### src/rtl/button_conditioner.sv
// button_conditioner: synchronise, debounce and auto-repeat an active-low push button.
// Outputs are registered; the repeat FSM follows the debouncer's same-edge accept decisions.
module button_conditioner #(
    parameter int DEBOUNCE_CYCLES = 500_000,
    parameter int HOLD_CYCLES     = 25_000_000,
    parameter int REPEAT_CYCLES   = 5_000_000
) (
    input  logic clk,
    input  logic rst_n,
    input  logic key_n,
    output logic btn_level,
    output logic btn_press,
    output logic btn_release,
    output logic btn_repeat,
    output logic btn_event
);
    localparam int DW   = $clog2(DEBOUNCE_CYCLES);
    localparam int RMAX = HOLD_CYCLES > REPEAT_CYCLES ? HOLD_CYCLES : REPEAT_CYCLES;
    localparam int RW   = $clog2(RMAX);
    localparam logic [DW-1:0] DEB_T  = DW'(DEBOUNCE_CYCLES - 1);
    localparam logic [RW-1:0] HOLD_T = RW'(HOLD_CYCLES - 1);
    localparam logic [RW-1:0] REP_T  = RW'(REPEAT_CYCLES - 1);

    typedef enum logic [1:0] {IDLE, HOLD, REPEAT} state_t;

    state_t        state_q, state_d;
    logic          sync1_q, sync1_d, sync2_q, sync2_d;
    logic [DW-1:0] deb_cnt_q, deb_cnt_d;
    logic [RW-1:0] rep_cnt_q, rep_cnt_d;
    logic          level_q, level_d, press_q, press_d, release_q, release_d;
    logic          repeat_q, repeat_d, event_q, event_d;
    logic          s, accept, acc_press, acc_rel;

    always_comb begin
        sync1_d   = key_n;
        sync2_d   = sync1_q;
        s         = ~sync2_q;
        accept    = (s != level_q) && (deb_cnt_q == DEB_T);
        deb_cnt_d = (s == level_q || accept) ? '0 : deb_cnt_q + 1'b1;
        level_d   = accept ? s : level_q;
        acc_press = accept & s;
        acc_rel   = accept & ~s;
        state_d   = state_q;
        rep_cnt_d = rep_cnt_q;
        repeat_d  = 1'b0;
        case (state_q)
            IDLE: begin
                if (acc_press) begin
                    state_d   = HOLD;
                    rep_cnt_d = '0;
                end
            end
            HOLD, REPEAT: begin
                // release wins over a terminal count on the same edge
                if (acc_rel) begin
                    state_d   = IDLE;
                    rep_cnt_d = '0;
                end else if (rep_cnt_q == (state_q == HOLD ? HOLD_T : REP_T)) begin
                    state_d   = REPEAT;
                    rep_cnt_d = '0;
                    repeat_d  = 1'b1;
                end else begin
                    rep_cnt_d = rep_cnt_q + 1'b1;
                end
            end
            default: begin
                state_d   = IDLE;
                rep_cnt_d = '0;
            end
        endcase
        press_d   = acc_press;
        release_d = acc_rel;
        event_d   = acc_press | repeat_d;
    end

    always_ff @(posedge clk or negedge rst_n) begin
        if (!rst_n) begin
            sync1_q   <= 1'b1;
            sync2_q   <= 1'b1;
            deb_cnt_q <= '0;
            rep_cnt_q <= '0;
            state_q   <= IDLE;
            level_q   <= 1'b0;
            press_q   <= 1'b0;
            release_q <= 1'b0;
            repeat_q  <= 1'b0;
            event_q   <= 1'b0;
        end else begin
            sync1_q   <= sync1_d;
            sync2_q   <= sync2_d;
            deb_cnt_q <= deb_cnt_d;
            rep_cnt_q <= rep_cnt_d;
            state_q   <= state_d;
            level_q   <= level_d;
            press_q   <= press_d;
            release_q <= release_d;
            repeat_q  <= repeat_d;
            event_q   <= event_d;
        end
    end

    assign btn_level   = level_q;
    assign btn_press   = press_q;
    assign btn_release = release_q;
    assign btn_repeat  = repeat_q;
    assign btn_event   = event_q;
endmodule

### config.mk
export PLATFORM = asap7
export DESIGN_NAME = button_conditioner
export DESIGN_NICKNAME = d
export VERILOG_FILES = /design/src/rtl/button_conditioner.sv
export SDC_FILE = /design/constraint.sdc
export NUM_CORES = 1
export LEC_CHECK = 0
export BUFFER_PORTS_ARGS = -buffer_cell BUFx2_ASAP7_75t_R
export CORE_UTILIZATION = 64
export CORNER = BC
export DETAILED_ROUTE_END_ITERATION = 12
export GPL_TIMING_DRIVEN = 0
export PLACE_DENSITY_LB_ADDON = 0.3
export SLEW_MARGIN = 40
export SYNTH_ARGS = -nofsm -noshare
export SYNTH_HDL_FRONTEND = slang
export SYNTH_SLANG_ARGS = --single-unit
### constraint.sdc
# times in ps, capacitances in fF
create_clock -name clk -period 870 [get_ports clk]
set_clock_uncertainty 15 [all_clocks]
set_input_delay 43.5 -clock clk [delete_from_list [all_inputs] [get_ports clk]]
set_output_delay 43.5 -clock clk [all_outputs]
set_load 0.5 [all_outputs]
# After elaboration in Yosys (flattened, before gate mapping)
# Cells that the tools add are included.
[op_classes]
n_reduce_logical = 5
muxes = 13
addsub = 2
n_bitwise = 4
n_eq_ne = 8
[op_table]
columns = ["op", "count"]
rows = [
  ["$mux 25", 4],
  ["$pmux 25 s2", 1],
  ["$add 25x1->25 const B", 1],
  ["$eq 25x25->1", 1],
  ["$add 19x1->19 const B", 1],
  ["$eq 19x19->1 const B", 1],
  ["$mux 19", 1],
  ["$mux 2", 3],
  ["$pmux 2 s2", 1],
  ["$mux 1", 3],
  ["$ne 3x3->1 const B", 1],
  ["$and 1x1->1", 2],
  ["$eq 2x1->1 const B", 1],
  ["$eq 2x2->1 const B", 1],
  ["$logic_not 2->1", 1],
  ["$ne 2x2->1 const B", 1],
  ["$reduce_and 2->1", 1],
  ["$reduce_or 2->1", 1],
  ["$eq 1x1->1", 1],
  ["$logic_and 1x1->1", 1],
  ["$logic_or 1x1->1", 1],
  ["$ne 1x1->1", 1],
  ["$not 1->1", 1],
  ["$or 1x1->1", 1],
]
[totals]
elab_cells = 42
input_bits = 3
out_inout_bits = 5
register_bits = 53

# Longest topological paths before layout
# Gate-level depths: netlist of the first run.
[logic_depth]
depth_word = 7
mapped_depth = 8
depth_no_buf = 6

# Worst setup path after synthesis of the first run
# OpenSTA, ideal clock, no wires.
[synth_timing]
kind = "register to register"
start = "register deb_cnt_q[0]"
end = "register rep_cnt_q[0]"
path_slack_ps = 577.8
stages_incl_launch_ff = 9
t_arrival_ps = 272.2
setup_time_ps = 5.0
required_ps = 850.0
period_less_slack_ps = 292.2
n_path_buf = 2
cell_sequence = "DFFASRHQNx1 > OR5x1 > BUFx3 > OR5x1 > OR3x2 > OR5x1 > OA211x2 > BUFx6f > AND2x2"
[synth_between]
elab_chain_len = 5
elab_cells_between_ends = 7
cone_classes = "eq/ne (2); mux (2); bitwise (2); reduce/logical (1)"
[synth_rtl]
columns = ["element", "line", "source"]
rows = [
  ["start: declaration", "28", "logic [DW-1:0] deb_cnt_q, deb_cnt_d;"],
  ["start signal: assignment", "91", "deb_cnt_q <= deb_cnt_d;"],
  ["$eq 19x19->1 (*)", "38", "accept = (s != level_q) && (deb_cnt_q == DEB_T);"],
  ["$logic_and 1x1->1 (*)", "38", ""],
  ["$and 1x1->1", "42", "acc_rel = accept & ~s;"],
  ["$mux 25", "55", "if (acc_rel) begin"],
  ["$pmux 25 s2", "46", "case (state_q)"],
  ["end signal: assignment", "92", "rep_cnt_q <= rep_cnt_d;"],
  ["end: declaration", "29", "logic [RW-1:0] rep_cnt_q, rep_cnt_d;"],
]
# Every way passes the cells marked *; elsewhere a longest branch is shown, timed or not.
# A chain may end at the register's enable or synchronous reset.

# Worst setup path in the final report of the first run
[layout_timing]
start = "register deb_cnt_q[0]"
end = "register rep_cnt_q[11]"
# The elaborated chain is that of the path after synthesis.

==> run summary, run 1 <==
OUTCOME
------------------------------------------------------------------------------------------
Status                                                                        finished clean

LAYOUT
------------------------------------------------------------------------------------------
Share of post-route cells with drive strength above 1                                0.270
Total area of multi-input combinational cells                                     18.3 um2
Sequential cell area                                                              20.1 um2
Inserted Diodes                                                                          0
Commonest cells after routing, fill and taps aside                            DFFASRHQNx1_ASAP7_75t_R, TIEHIx1_ASAP7_75t_R, AND3x1_ASAP7_75t_R
Number of nets in the layout                                                           335
Area grow syn2layout                                                                 13.0%
Number of fill cells                                                                   313

SYNTH
------------------------------------------------------------------------------------------
Mean instance size in the synthesized netlist                                    0.153 um2
Synth Cell Area                                                                   40.4 um2
Post-synthesis cell count                                                              264
Flop and latch count out of synthesis                                                   53
Number of warning messages in the yosys log                                              1
Post-synthesis sequential area ratio                                                 0.498
Post-synthesis cell type count                                                          26

POWER
------------------------------------------------------------------------------------------
Internal cell power                                                                63.3 uW
Power spent charging and discharging nets                                          36.9 uW
Proportion of power drawn by combinational gates                                     0.064
Cell leakage power                                                               0.0214 uW
P per Cell Area                                                                2200 mW/mm2
Worst-case vdd ir drop                                                            0.831 mV
Proportion of power drawn by the clock network                                       0.416
Sw Share                                                                             0.368
Relative contribution of sequential cells to total power                             0.519

CRITICAL PATH
------------------------------------------------------------------------------------------
Worst Setup Start Kind                                                                flop
Category of the critical setup timing path                                         reg2reg
CP arrival                                                                          345 ps
Kind of end point of the critical path                                                flop
Worst setup slack for register-to-register paths                                    553 ps
Maximum fanout along the worst path                                                     10
Required @ worst endpoint                                                           898 ps

DIE
------------------------------------------------------------------------------------------
Die Y-Extent                                                                       9.94 um
Number of standard-cell rows in the floorplan                                           29
Initial core utilization                                                             0.654
Number of top-level design ports                                                         8
Die width                                                                          9.94 um
Core outline area                                                                 61.7 um2
Total die area                                                                    98.8 um2

STA
------------------------------------------------------------------------------------------
Final setup margin                                                                  553 ps
Period utilization                                                                   0.365
Worst Max-Slew Pin Slew                                                             172 ps
Slew Viols, Final                                                                        0
Setup repair after global routing missed its margin                                     no
Setup TNS                                                                             0 ps
Final Hold Vio Count                                                                     0
Setup-failing EPs final                                                                  0
Maximum frequency from static timing analysis                                     3150 MHz
Period minus WS final                                                               317 ps
Slew HR                                                                              0.463

GLOBAL ROUTE
------------------------------------------------------------------------------------------
Via count of the first global-routing pass                                           2,389
Global Route M4 Usage                                                               0.0170
First-pass GRT wire length                                                         1060 um
M3 demand-to-capacity share in global routing                                        0.161
Maximum number of pins on one net before global-route repair                            54
Layer with the highest usage                                                            M2
Overall track demand over capacity in global routing                                0.0819
M2 Resource Use GR                                                                   0.203
Grt ovf                                                                                  0

CLOCKING
------------------------------------------------------------------------------------------
Clock edge transition at the registers on the reported setup and hold paths          38 ps
Post-CTS Setup Inserts                                                                   0
Clock latency of the later-clocked register in the worst-skew pair                   45 ps
Depth of the CTS H-tree                                                                  2
Max Root-Sink Buffers                                                                    2
CTS Root Buffer Type                                                          BUFx2_ASAP7_75t_R
CTS sink count                                                                          53
CTS tree                                                                             built
CTS buffer count                                                                         5

DRT
------------------------------------------------------------------------------------------
Number of optimization iterations in the first detailed-route pass                       4
DR iter-0 viols                                                                         61
Number of routed nets with antenna violations                                            0
Number of design rule violations left after detail routing                               0
Overall via count from detail_route                                                  2,622
Via count normalized by instance count                                                6.71
Average wire per cell in the routed design                                         1.59 um
Post-detailed-routing wire length                                                   621 um

PLACEMENT
------------------------------------------------------------------------------------------
Worst slack at placement                                                            561 ps
GPL Wtd Cong                                                                         0.559
Half-perimeter wire length after placement                                          446 um
Port Buffers                                                                             7

HOLD PATH
------------------------------------------------------------------------------------------
Path category of the worst min-delay check                                          in2reg

RUN
------------------------------------------------------------------------------------------
Max-capacitance violation count                                                          0

-- stage by stage --
step / instances / area (um2) / util / hold slack [ps] / power (uW)
finish: 391 / 45.6 / 0.739 / 2.76 / 100
global route: 391 / 45.6 / 0.739 / 1.00 / 104
global placement: 381 / 44.8 / 0.727 / 16.7 / 59.9
CTS: 391 / 45.6 / 0.739 / 3.00 / 101
detailed placement: 381 / 44.8 / 0.727 / 17.4 / 59.9
floorplan: 316 / 42.6 / - / 2.71 / 57.7
-- sequential cells by signal, indices dropped and copies added, names as in the netlist --
signal / flops
rep_cnt_q: 25
deb_cnt_q: 19
state_q: 2
btn_event: 1
btn_level: 1
btn_press: 1
btn_release: 1
btn_repeat: 1
sync1_q: 1
sync2_q: 1
-- routing by layer --
metal / share of wire / wire (um)
M2: 0.39 / 241
M7: 0 / 0
M4: 0.082 / 51
M5: 0.016 / 10
M6: 0 / 0
M3: 0.51 / 317
-- area by class of cell --
cell class / count / area share
plain buffers: 10 / 0.0195
clock buffers: 5 / 0.00799
clock inverters: 3 / 0.00575
inverters: 23 / 0.0221
multi-input cells: 177 / 0.402
flip-flops and latches: 53 / 0.440
well taps: 58 / 0.0371
tie cells: 53 / 0.0508
repair buffers: 9 / 0.0144
-- synth_stat cells --
library cell,instances,area (um2)
TIEHIx1_ASAP7_75t_R,1,0.0437
BUFx6f_ASAP7_75t_R,2,0.292
BUFx3_ASAP7_75t_R,1,0.0875
AOI211x1_ASAP7_75t_R,1,0.175
OA21x2_ASAP7_75t_R,6,0.612
OA211x2_ASAP7_75t_R,7,0.816
AND3x1_ASAP7_75t_R,27,2.36
OR4x1_ASAP7_75t_R,10,1.02
AO21x1_ASAP7_75t_R,11,0.962
OR3x4_ASAP7_75t_R,2,0.262
AND2x4_ASAP7_75t_R,2,0.292
NOR2x1_ASAP7_75t_R,3,0.262
DFFASRHQNx1_ASAP7_75t_R,53,20.1
XNOR2x2_ASAP7_75t_R,2,0.321
AND2x2_ASAP7_75t_R,14,1.22
INVx1_ASAP7_75t_R,23,1.01
OR3x1_ASAP7_75t_R,8,0.700
OR5x1_ASAP7_75t_R,14,1.63
OR4x2_ASAP7_75t_R,2,0.233
OR2x2_ASAP7_75t_R,13,1.14
BUFx2_ASAP7_75t_R,7,0.510
XOR2x2_ASAP7_75t_R,13,2.08
OAI21x1_ASAP7_75t_R,16,1.87
NOR3x1_ASAP7_75t_R,1,0.160
OR3x2_ASAP7_75t_R,2,0.204
NAND2x1_ASAP7_75t_R,23,2.01
-- worst max-delay path: stages, from the launching register on --
cell,delay (ps)
DFFASRHQNx1_ASAP7_75t_R,60
OR5x1_ASAP7_75t_R,37
BUFx3_ASAP7_75t_R,19
OR5x1_ASAP7_75t_R,37
OR3x2_ASAP7_75t_R,35
OR5x1_ASAP7_75t_R,34
OA211x2_ASAP7_75t_R,37
BUFx6f_ASAP7_75t_R,21
AND2x2_ASAP7_75t_R,16
-- final timing paths --
kind                         startpoint       endpoint  cells past startpoint
setup / recovery           deb_cnt_q[0]  rep_cnt_q[11]                      8
min in group asynchronous         rst_n  rep_cnt_q[20]                      1
max in group asynchronous         rst_n        sync1_q                      1
hold reg to reg                 sync1_q        sync2_q                      1
hold / removal                    key_n        sync1_q                      3
setup reg to reg           deb_cnt_q[0]  rep_cnt_q[11]                      8
-- timing repair --
action / in CTS / in global routing
gates resized for setup: 0 / 0
hold endpoints to repair: 1 / 0
hold buffers: 2 / 0
-- power by group through the flow --
| stage | Combinational (uW) | Clock [uW] | Sequential [uW] |
|---|---|---|---|
| final | 6.46 | 41.7 | 52.0 |
| after global placement | 6.16 | 0 | 53.7 |
| after global routing | 6.96 | 44.7 | 52.1 |
| after detailed placement | 6.21 | 0 | 53.7 |
| after floorplan | 4.11 | 0 | 53.6 |
| after CTS | 6.40 | 42.2 | 52.0 |
-- cell families (layout without fill, tap and decap cells) --
| group | after synthesis | in the layout | share of synthesized area |
|---|---|---|---|
| buffers and inverters | 33 | 50 | 0.0469 |
| flip-flops | 53 | 53 | 0.498 |
| AND/OR/NAND/NOR | 121 | 121 | 0.285 |
| AO/OA/AOI/OAI | 41 | 41 | 0.110 |
| other | 1 | 53 | 0.00108 |
| XOR/XNOR | 15 | 15 | 0.0596 |
Power figures use the tool's default switching activity.
==> run 2, diff against run 1 <==
ABC_AREA = 1   (was default)
CORE_UTILIZATION = 57   (was 64)
clock period = 260 ps   (was 870 ps; I/O delays follow)
==> run summary, run 2 <==
OUTCOME
------------------------------------------------------------------------------------------
Status                                                                        finished clean

SYNTH
------------------------------------------------------------------------------------------
Top cells by count, synth                                                     INVx1_ASAP7_75t_R, NAND2x1_ASAP7_75t_R, DFFASRHQNx1_ASAP7_75t_R
Top cells by area, synth                                                      DFFASRHQNx1_ASAP7_75t_R, NAND2x1_ASAP7_75t_R, NOR2x1_ASAP7_75t_R
Post-synthesis sequential area ratio                                                 0.397   -0.101
Post-synthesis cell count                                                              368   +39%
Library cell with the largest summed area after synthesis                     DFFASRHQNx1_ASAP7_75t_R
Synth Cell Area                                                                   50.7 um2   +25%
Number of warning messages in the yosys log                                              1   unchanged
Post-synthesis cell type count                                                          25   -3.8%
Flop and latch count out of synthesis                                                   53   unchanged
Fraction of registers with async set/reset                                            1.00   unchanged
Cell with the most instances after synthesis                                  INVx1_ASAP7_75t_R
Share of Yosys cell area claimed by the top area cell type                           0.397   -0.101
Dominant register cell in the synthesized netlist                             DFFASRHQNx1_ASAP7_75t_R
Mean instance size in the synthesized netlist                                    0.138 um2   -10%

GLOBAL ROUTE
------------------------------------------------------------------------------------------
Maximum number of pins on one net before global-route repair                            51   -5.6%
Overall track demand over capacity in global routing                                0.0712   -0.0107
Global Route M4 Usage                                                               0.0141   -0.00283
M2 Resource Use GR                                                                   0.174   -0.0298
M3 demand-to-capacity share in global routing                                        0.150   -0.0110
Grt ovf                                                                                  0   unchanged
First-pass GRT wire length                                                         1270 um   +19%
Layer with the highest usage                                                            M2
Via count of the first global-routing pass                                           2,899   +21%

CLOCKING
------------------------------------------------------------------------------------------
Clock edge transition at the registers on the reported setup and hold paths          37 ps   about the same
CTS buffer count                                                                         5   unchanged
CTS Root Buffer Type                                                          BUFx2_ASAP7_75t_R
Clock latency of the later-clocked register in the worst-skew pair                   44 ps   about the same
CTS sink count                                                                          53   unchanged
CTS tree                                                                             built
Depth of the CTS H-tree                                                                  2   unchanged
Post-cts repair resize count                                                             0   unchanged
Max Root-Sink Buffers                                                                    2   unchanged

LAYOUT
------------------------------------------------------------------------------------------
Inserted Diodes                                                                          0   unchanged
Share of post-route cells with drive strength above 1                                0.174   -0.0965
Commonest cells after routing, fill and taps aside                            INVx1_ASAP7_75t_R, NAND2x1_ASAP7_75t_R, DFFASRHQNx1_ASAP7_75t_R, TIEHIx1_ASAP7_75t_R, NOR2x1_ASAP7_75t_R
Max FFs per register                                                                    25   unchanged
Number of fill cells                                                                   488   +56%
Most frequent standard cell in the layout excluding fill and tap cells        INVx1_ASAP7_75t_R
Number of nets in the layout                                                           445   +33%
Largest register by flop count                                                   rep_cnt_q
Top Registers                                                                 rep_cnt_q (25), deb_cnt_q (19), state_q (2)
Area grow syn2layout                                                                 12.1%

POWER
------------------------------------------------------------------------------------------
Cell leakage power                                                               0.0277 uW   +29%
Power spent charging and discharging nets                                           123 uW   +230%
Internal cell power                                                                 239 uW   +280%
Proportion of power drawn by combinational gates                                     0.075   +0.011
Worst-case vdd ir drop                                                             3.51 mV   +320%
P per Cell Area                                                                6370 mW/mm2   +190%
Relative contribution of sequential cells to total power                             0.477   -0.042
Sw Share                                                                             0.339   -0.0291
Sum of internal, switching and leakage power                                        362 uW   +260%
Proportion of power drawn by the clock network                                       0.447   +0.031

DIE
------------------------------------------------------------------------------------------
Core outline area                                                                 86.3 um2   +40%
Die width                                                                          11.4 um   +15%
Initial core utilization                                                             0.587   -0.0668
Number of top-level design ports                                                         8   unchanged
Die Y-Extent                                                                       11.4 um   +15%
Total die area                                                                     131 um2   +32%
Number of standard-cell rows in the floorplan                                           34   +17%

DRT
------------------------------------------------------------------------------------------
Number of design rule violations left after detail routing                               0   unchanged
Via count normalized by instance count                                                6.00   -10%
Overall via count from detail_route                                                  3,068   +17%
Average wire per cell in the routed design                                         1.45 um   -8.9%
Post-detailed-routing wire length                                                   739 um   +19%
Number of optimization iterations in the first detailed-route pass                       4   unchanged
Number of routed nets with antenna violations                                            0   unchanged
DR iter-0 viols                                                                         66   +8.2%

CRITICAL PATH
------------------------------------------------------------------------------------------
Category of the critical setup timing path                                         reg2reg
Worst path buffer plus inverter count                                                    1   -1
Kind of end point of the critical path                                                flop
Slowest stage cell, crit path                                                 DFFASRHQNx1_ASAP7_75t_R
Crit path cell chain                                                          NOR2x2 -> AND2x2 -> NAND3x1 -> NOR2x2 -> AOI21x1 -> BUFx4f -> NAND2x1 -> OAI21x1
Max stage delay on crit path                                                         57 ps   -4 ps
Worst Setup Start Kind                                                                flop
Required @ worst endpoint                                                           273 ps   -624 ps
CP arrival                                                                          261 ps   -84 ps
Delay-heaviest family, CP                                                     simple AND/OR/NAND/NOR gates
Maximum fanout along the worst path                                                     10   unchanged
Dominant cell type by count on the critical path                              NOR2x2_ASAP7_75t_R

PLACEMENT
------------------------------------------------------------------------------------------
Worst slack at placement                                                           20.3 ps   -541 ps
Port Buffers                                                                             7   unchanged
Half-perimeter wire length after placement                                          557 um   +25%
GPL Wtd Cong                                                                         0.531   -4.9%

STA
------------------------------------------------------------------------------------------
Final setup margin                                                                 12.5 ps   -540 ps
Slew Viols, Final                                                                        0   unchanged
Setup TNS                                                                             0 ps   unchanged
Period utilization                                                                   0.952   +0.587
Setup-failing EPs final                                                                  0   unchanged
Worst Max-Slew Pin Slew                                                             165 ps   -6.83 ps
Setup repair after global routing missed its margin                                     no
Maximum frequency from static timing analysis                                     4040 MHz   +28%
Slew HR                                                                              0.485   +0.0214
Period minus WS final                                                               248 ps   -69.7 ps
Final Hold Vio Count                                                                     0   unchanged

HOLD PATH
------------------------------------------------------------------------------------------
Path category of the worst min-delay check                                        in2async

RUN
------------------------------------------------------------------------------------------
Max-capacitance violation count                                                          0   unchanged

-- run 2: cell count changes in the layout (fill, tap and decap cells not counted), moves of 8 or more --
cell	previous run	this run
OAI21x1_ASAP7_75t_R	16	32
AO21x1_ASAP7_75t_R	11	3
OR5x1_ASAP7_75t_R	14	0
NAND2x1_ASAP7_75t_R	23	62
XOR2x2_ASAP7_75t_R	13	26
AND3x1_ASAP7_75t_R	27	12
NOR3x1_ASAP7_75t_R	1	12
NOR2x1_ASAP7_75t_R	3	51
OR4x1_ASAP7_75t_R	10	1
OR2x2_ASAP7_75t_R	13	0
INVx1_ASAP7_75t_R	23	63
NAND3x1_ASAP7_75t_R	0	11
-- run 2: final timing paths --
| path | from | end | slack (ps) | depth (start not counted) |
|---|---|---|---|---|
| worst max-delay path | deb_cnt_q[0] | rep_cnt_q[19] | 12 | 8 |
| worst min-delay path | rst_n | rep_cnt_q[10] | 5 | 3 |
| worst max register to register | deb_cnt_q[0] | rep_cnt_q[19] | 12 | 8 |
| worst min register to register | sync1_q | sync2_q | 17 | 1 |
| max in group asynchronous | rst_n | rep_cnt_q[15] | 160 | 4 |
| min in group clk | key_n | sync1_q | 10 | 6 |
-- run 2: power groups by stage --
stage,clock [uW],combinational [uW],sequential (uW)
CTS,163,27.2,173
finish,162,27.3,173
global route,169,29.3,173
global placement,0,24.3,178
detailed placement,0,24.5,178
floorplan,0,16.9,178
-- run 2: what timing repair did --
item,in CTS,in global routing
hold buffers,8,0
setup buffers,0,0
hold endpoints to repair,52,0
-- run 2: cells by family after synthesis --
kind of cell | Yosys count | share of synthesized area
other | 1 | 0.000864
and+or+nand+nor | 173 | 0.345
xor gates and xnor gates | 28 | 0.0889
DFF | 53 | 0.397
buffers and inverters | 70 | 0.0717
AOI/OAI and AO/OA | 43 | 0.0967
-- run 2: area by class of cell --
| cell class | instances | area, um2 | area share |
|---|---|---|---|
| clock inverters | 1 | 0.102 | 0.00180 |
| well taps | 68 | 1.98 | 0.0349 |
| tie cells | 53 | 2.32 | 0.0408 |
| clock buffers | 7 | 0.671 | 0.0118 |
| repair buffers | 15 | 1.09 | 0.0193 |
| flip-flops and latches | 53 | 20.1 | 0.354 |
| inverters | 64 | 2.81 | 0.0496 |
| plain buffers | 6 | 0.816 | 0.0144 |
| multi-input cells | 244 | 26.9 | 0.474 |
-- run 2: per-layer routing --
layer / routed length, um / up-vias / share of wire
M4: 46 / 7 / 0.062
M5: 5 / 0 / 0.0068
M3: 382 / 91 / 0.52
M1: - / 1215 / -
M2: 304 / 1755 / 0.41
M6: 0 / 0 / 0
M7: 0 / - / 0
-- run 2: worst reg2reg max path, stage delays in order (launching register included) --
cell and delay [ps]:
DFFASRHQNx1_ASAP7_75t_R 57, NOR2x2_ASAP7_75t_R 17, AND2x2_ASAP7_75t_R 25, NAND3x1_ASAP7_75t_R 16
NOR2x2_ASAP7_75t_R 19, AOI21x1_ASAP7_75t_R 35, BUFx4f_ASAP7_75t_R 30, NAND2x1_ASAP7_75t_R 14
OAI21x1_ASAP7_75t_R 7
-- run 2: stage by stage --
stage,util,instance area [um2],instances,hold slack (ps)
6_report,0.658,56.8,511,4.67
5_1_grt,0.658,56.8,511,8.99
4_1_cts,0.658,56.8,511,8.10
3_5_place_dp,0.642,55.4,495,-0.771
3_3_place_gp,0.642,55.4,495,-0.752
2_1_floorplan,-,52.9,420,-27.8
==> run 3, diff against run 2 <==
CORE_UTILIZATION = 58   (was 57)
CTS_BUF_LIST = BUFx4_ASAP7_75t_R BUFx8_ASAP7_75t_R   (was default)
==> run summary, run 3 (synthesis gave the netlist of run 2 again) <==
STA
------------------------------------------------------------------------------------------
Worst Max-Slew Pin Slew                                                             195 ps   +29.6 ps
Period utilization                                                                   0.943   -0.00878
Setup repair after global routing missed its margin                                     no
Final Hold Vio Count                                                                     9   +9
Maximum frequency from static timing analysis                                     4080 MHz   +0.93%
Setup TNS                                                                             0 ps   unchanged
Slew Viols, Final                                                                        0   unchanged
Slew HR                                                                              0.392   -0.0925
Setup-failing EPs final                                                                  0   unchanged
Hold slack                                                                        -8.25 ps   -12.9 ps
Period minus WS final                                                               245 ps   -2.28 ps

GLOBAL ROUTE
------------------------------------------------------------------------------------------
First-pass GRT wire length                                                         1290 um   +1.7%
Grt ovf                                                                                  0   unchanged
Maximum number of pins on one net before global-route repair                            54   +5.9%
Overall track demand over capacity in global routing                                0.0774   +0.00616
Via count of the first global-routing pass                                           2,951   +1.8%

CLOCKING
------------------------------------------------------------------------------------------
CTS buffer count                                                                         5   unchanged
Post-CTS Setup Inserts                                                                   0   unchanged
CTS tree                                                                             built
CTS Root Buffer Type                                                          BUFx4_ASAP7_75t_R
Clock latency of the later-clocked register in the worst-skew pair                   44 ps   about the same
Max Root-Sink Buffers                                                                    2   unchanged
Clock edge transition at the registers on the reported setup and hold paths          23 ps   -14 ps
Depth of the CTS H-tree                                                                  2   unchanged
CTS sink count                                                                          53   unchanged

DRT
------------------------------------------------------------------------------------------
Post-detailed-routing wire length                                                   740 um   +0.14%
Via count normalized by instance count                                                5.91   -1.5%
Number of design rule violations left after detail routing                               0   unchanged
Overall via count from detail_route                                                  3,009   -1.9%
Number of routed nets with antenna violations                                            0   unchanged
Average wire per cell in the routed design                                         1.45 um   +0.53%
Routed wl M4                                                                         48 um   +4.3%
DR iter-0 viols                                                                         92   +39%
M2 WL                                                                               304 um   unchanged
Number of optimization iterations in the first detailed-route pass                       5   +1
DR WL M3                                                                            380 um   -0.52%

DIE
------------------------------------------------------------------------------------------
Die width                                                                          11.3 um   -0.71%
Die Y-Extent                                                                       11.3 um   -0.71%
Core outline area                                                                 85.3 um2   -1.1%
Total die area                                                                     129 um2   -1.4%
Number of top-level design ports                                                         8   unchanged
Number of standard-cell rows in the floorplan                                           34   unchanged
Initial core utilization                                                             0.594   +0.00683

LAYOUT
------------------------------------------------------------------------------------------
Area grow syn2layout                                                                 11.9%
Largest register by flop count                                                   rep_cnt_q
Share of post-route cells with drive strength above 1                                0.170   -0.00375
Max FFs per register                                                                    25   unchanged
Commonest cells after routing, fill and taps aside                            INVx1_ASAP7_75t_R, NAND2x1_ASAP7_75t_R, DFFASRHQNx1_ASAP7_75t_R, TIEHIx1_ASAP7_75t_R, NOR2x1_ASAP7_75t_R
Inserted Diodes                                                                          0   unchanged
Most frequent standard cell in the layout excluding fill and tap cells        INVx1_ASAP7_75t_R
Cell area after layout                                                            56.7 um2   -0.13%
Top Registers                                                                 rep_cnt_q (25), deb_cnt_q (19), state_q (2)
Number of nets in the layout                                                           443   -0.45%

POWER
------------------------------------------------------------------------------------------
P per Cell Area                                                                6520 mW/mm2   +2.4%
Sum of internal, switching and leakage power                                        370 uW   +2.3%
Worst-case vdd ir drop                                                             2.74 mV   -22%
Cell leakage power                                                               0.0277 uW   about the same

CRITICAL PATH
------------------------------------------------------------------------------------------
Category of the critical setup timing path                                         reg2reg
Slowest stage cell, crit path                                                 DFFASRHQNx1_ASAP7_75t_R
CP arrival                                                                          261 ps   about the same
Delay-heaviest family, CP                                                     simple AND/OR/NAND/NOR gates
Required @ worst endpoint                                                           276 ps   +2 ps
Worst Setup Start Kind                                                                flop
Dominant cell type by count on the critical path                              NOR2x2_ASAP7_75t_R
Worst path buffer plus inverter count                                                    1   unchanged
Crit path cell chain                                                          NOR2x2 -> AND2x2 -> NAND3x1 -> NOR2x2 -> AOI21x1 -> NAND2x2 -> BUFx6f -> OAI21x1
Kind of end point of the critical path                                                flop
Max stage delay on crit path                                                         54 ps   -3 ps
Maximum fanout along the worst path                                                     10   unchanged

PLACEMENT
------------------------------------------------------------------------------------------
Half-perimeter wire length after placement                                          559 um   +0.43%
Port Buffers                                                                             7   unchanged
GPL Wtd Cong                                                                         0.534   +0.62%
Area of placed instances                                                          55.4 um2   unchanged

RUN
------------------------------------------------------------------------------------------
Max-capacitance violation count                                                          0   unchanged

HOLD PATH
------------------------------------------------------------------------------------------
Path category of the worst min-delay check                                        in2async

OUTCOME
------------------------------------------------------------------------------------------
Violations in the final reports                                               negative hold slack
Status                                                                        complete, but fails checks

[run 3: cell types whose count changed in the layout (fill, tap and decap cells not counted), sizes merged]
cell  change
BUF       -3
INV       +1
[run 3: layout make-up]
type | instances | area (um2)
clock inverter | 2 | 0.160
clock buffer | 6 | 0.685
timing repair buffer | 13 | 0.948
tie | 53 | 2.32
sequential | 53 | 20.1
inverter | 64 | 2.81
buffer | 6 | 0.816
multi-input combinational | 244 | 26.9
tap | 68 | 1.98
fill | 463 | 28.6
[run 3: what timing repair did]
item,in CTS,in global routing
hold endpoints to repair,52,0
hold buffers,6,0
resized for setup,0,0
[run 3: worst paths after layout]
path / start / to / slack [ps] / cells past startpoint
max in group asynchronous: rst_n / sync1_q / 157 / 2
min in group clk: key_n / sync1_q / 11 / 6
worst max register to register: deb_cnt_q[0] / rep_cnt_q[17] / 15 / 8
worst min register to register: sync1_q / sync2_q / 17 / 1
worst min-delay path: rst_n / rep_cnt_q[15] / -8 / 2
worst max-delay path: deb_cnt_q[0] / rep_cnt_q[17] / 15 / 8
[run 3: report_power, final]
group / internal, uW / switching [uW]
logic: 6.13 / 20.5
registers: 171 / 1.58
clock network: 68.5 / 102
total: 246 / 124
[run 3: through the flow]
stage / setup WS (ps) / utilization / hold slack (ps) / cells
global placement: 21.1 / 0.650 / -0.822 / 495
floorplan: 37.5 / - / -27.8 / 420
detailed placement: 20.9 / 0.650 / -0.518 / 495
CTS: 17.0 / 0.665 / 0.343 / 509
global route: 8.50 / 0.665 / 2.35 / 509
finish: 14.8 / 0.665 / -8.25 / 509
[run 3: layer usage]
layer	vias to the layer above	part of all wire	global-route usage
M7	-	0	0
M6	0	0	0
M5	0	0.0081	0.0137
M4	6	0.065	0.0141
M3	105	0.51	0.162
M2	1688	0.41	0.187
M1	1210	-	-
[run 3: worst reg2reg max path, stage by stage (launching register included)]
cell and delay [ps]:
DFFASRHQNx1_ASAP7_75t_R 54, NOR2x2_ASAP7_75t_R 17, AND2x2_ASAP7_75t_R 25, NAND3x1_ASAP7_75t_R 16, NOR2x2_ASAP7_75t_R 19, AOI21x1_ASAP7_75t_R 23
NAND2x2_ASAP7_75t_R 23, BUFx6f_ASAP7_75t_R 23, OAI21x1_ASAP7_75t_R 17
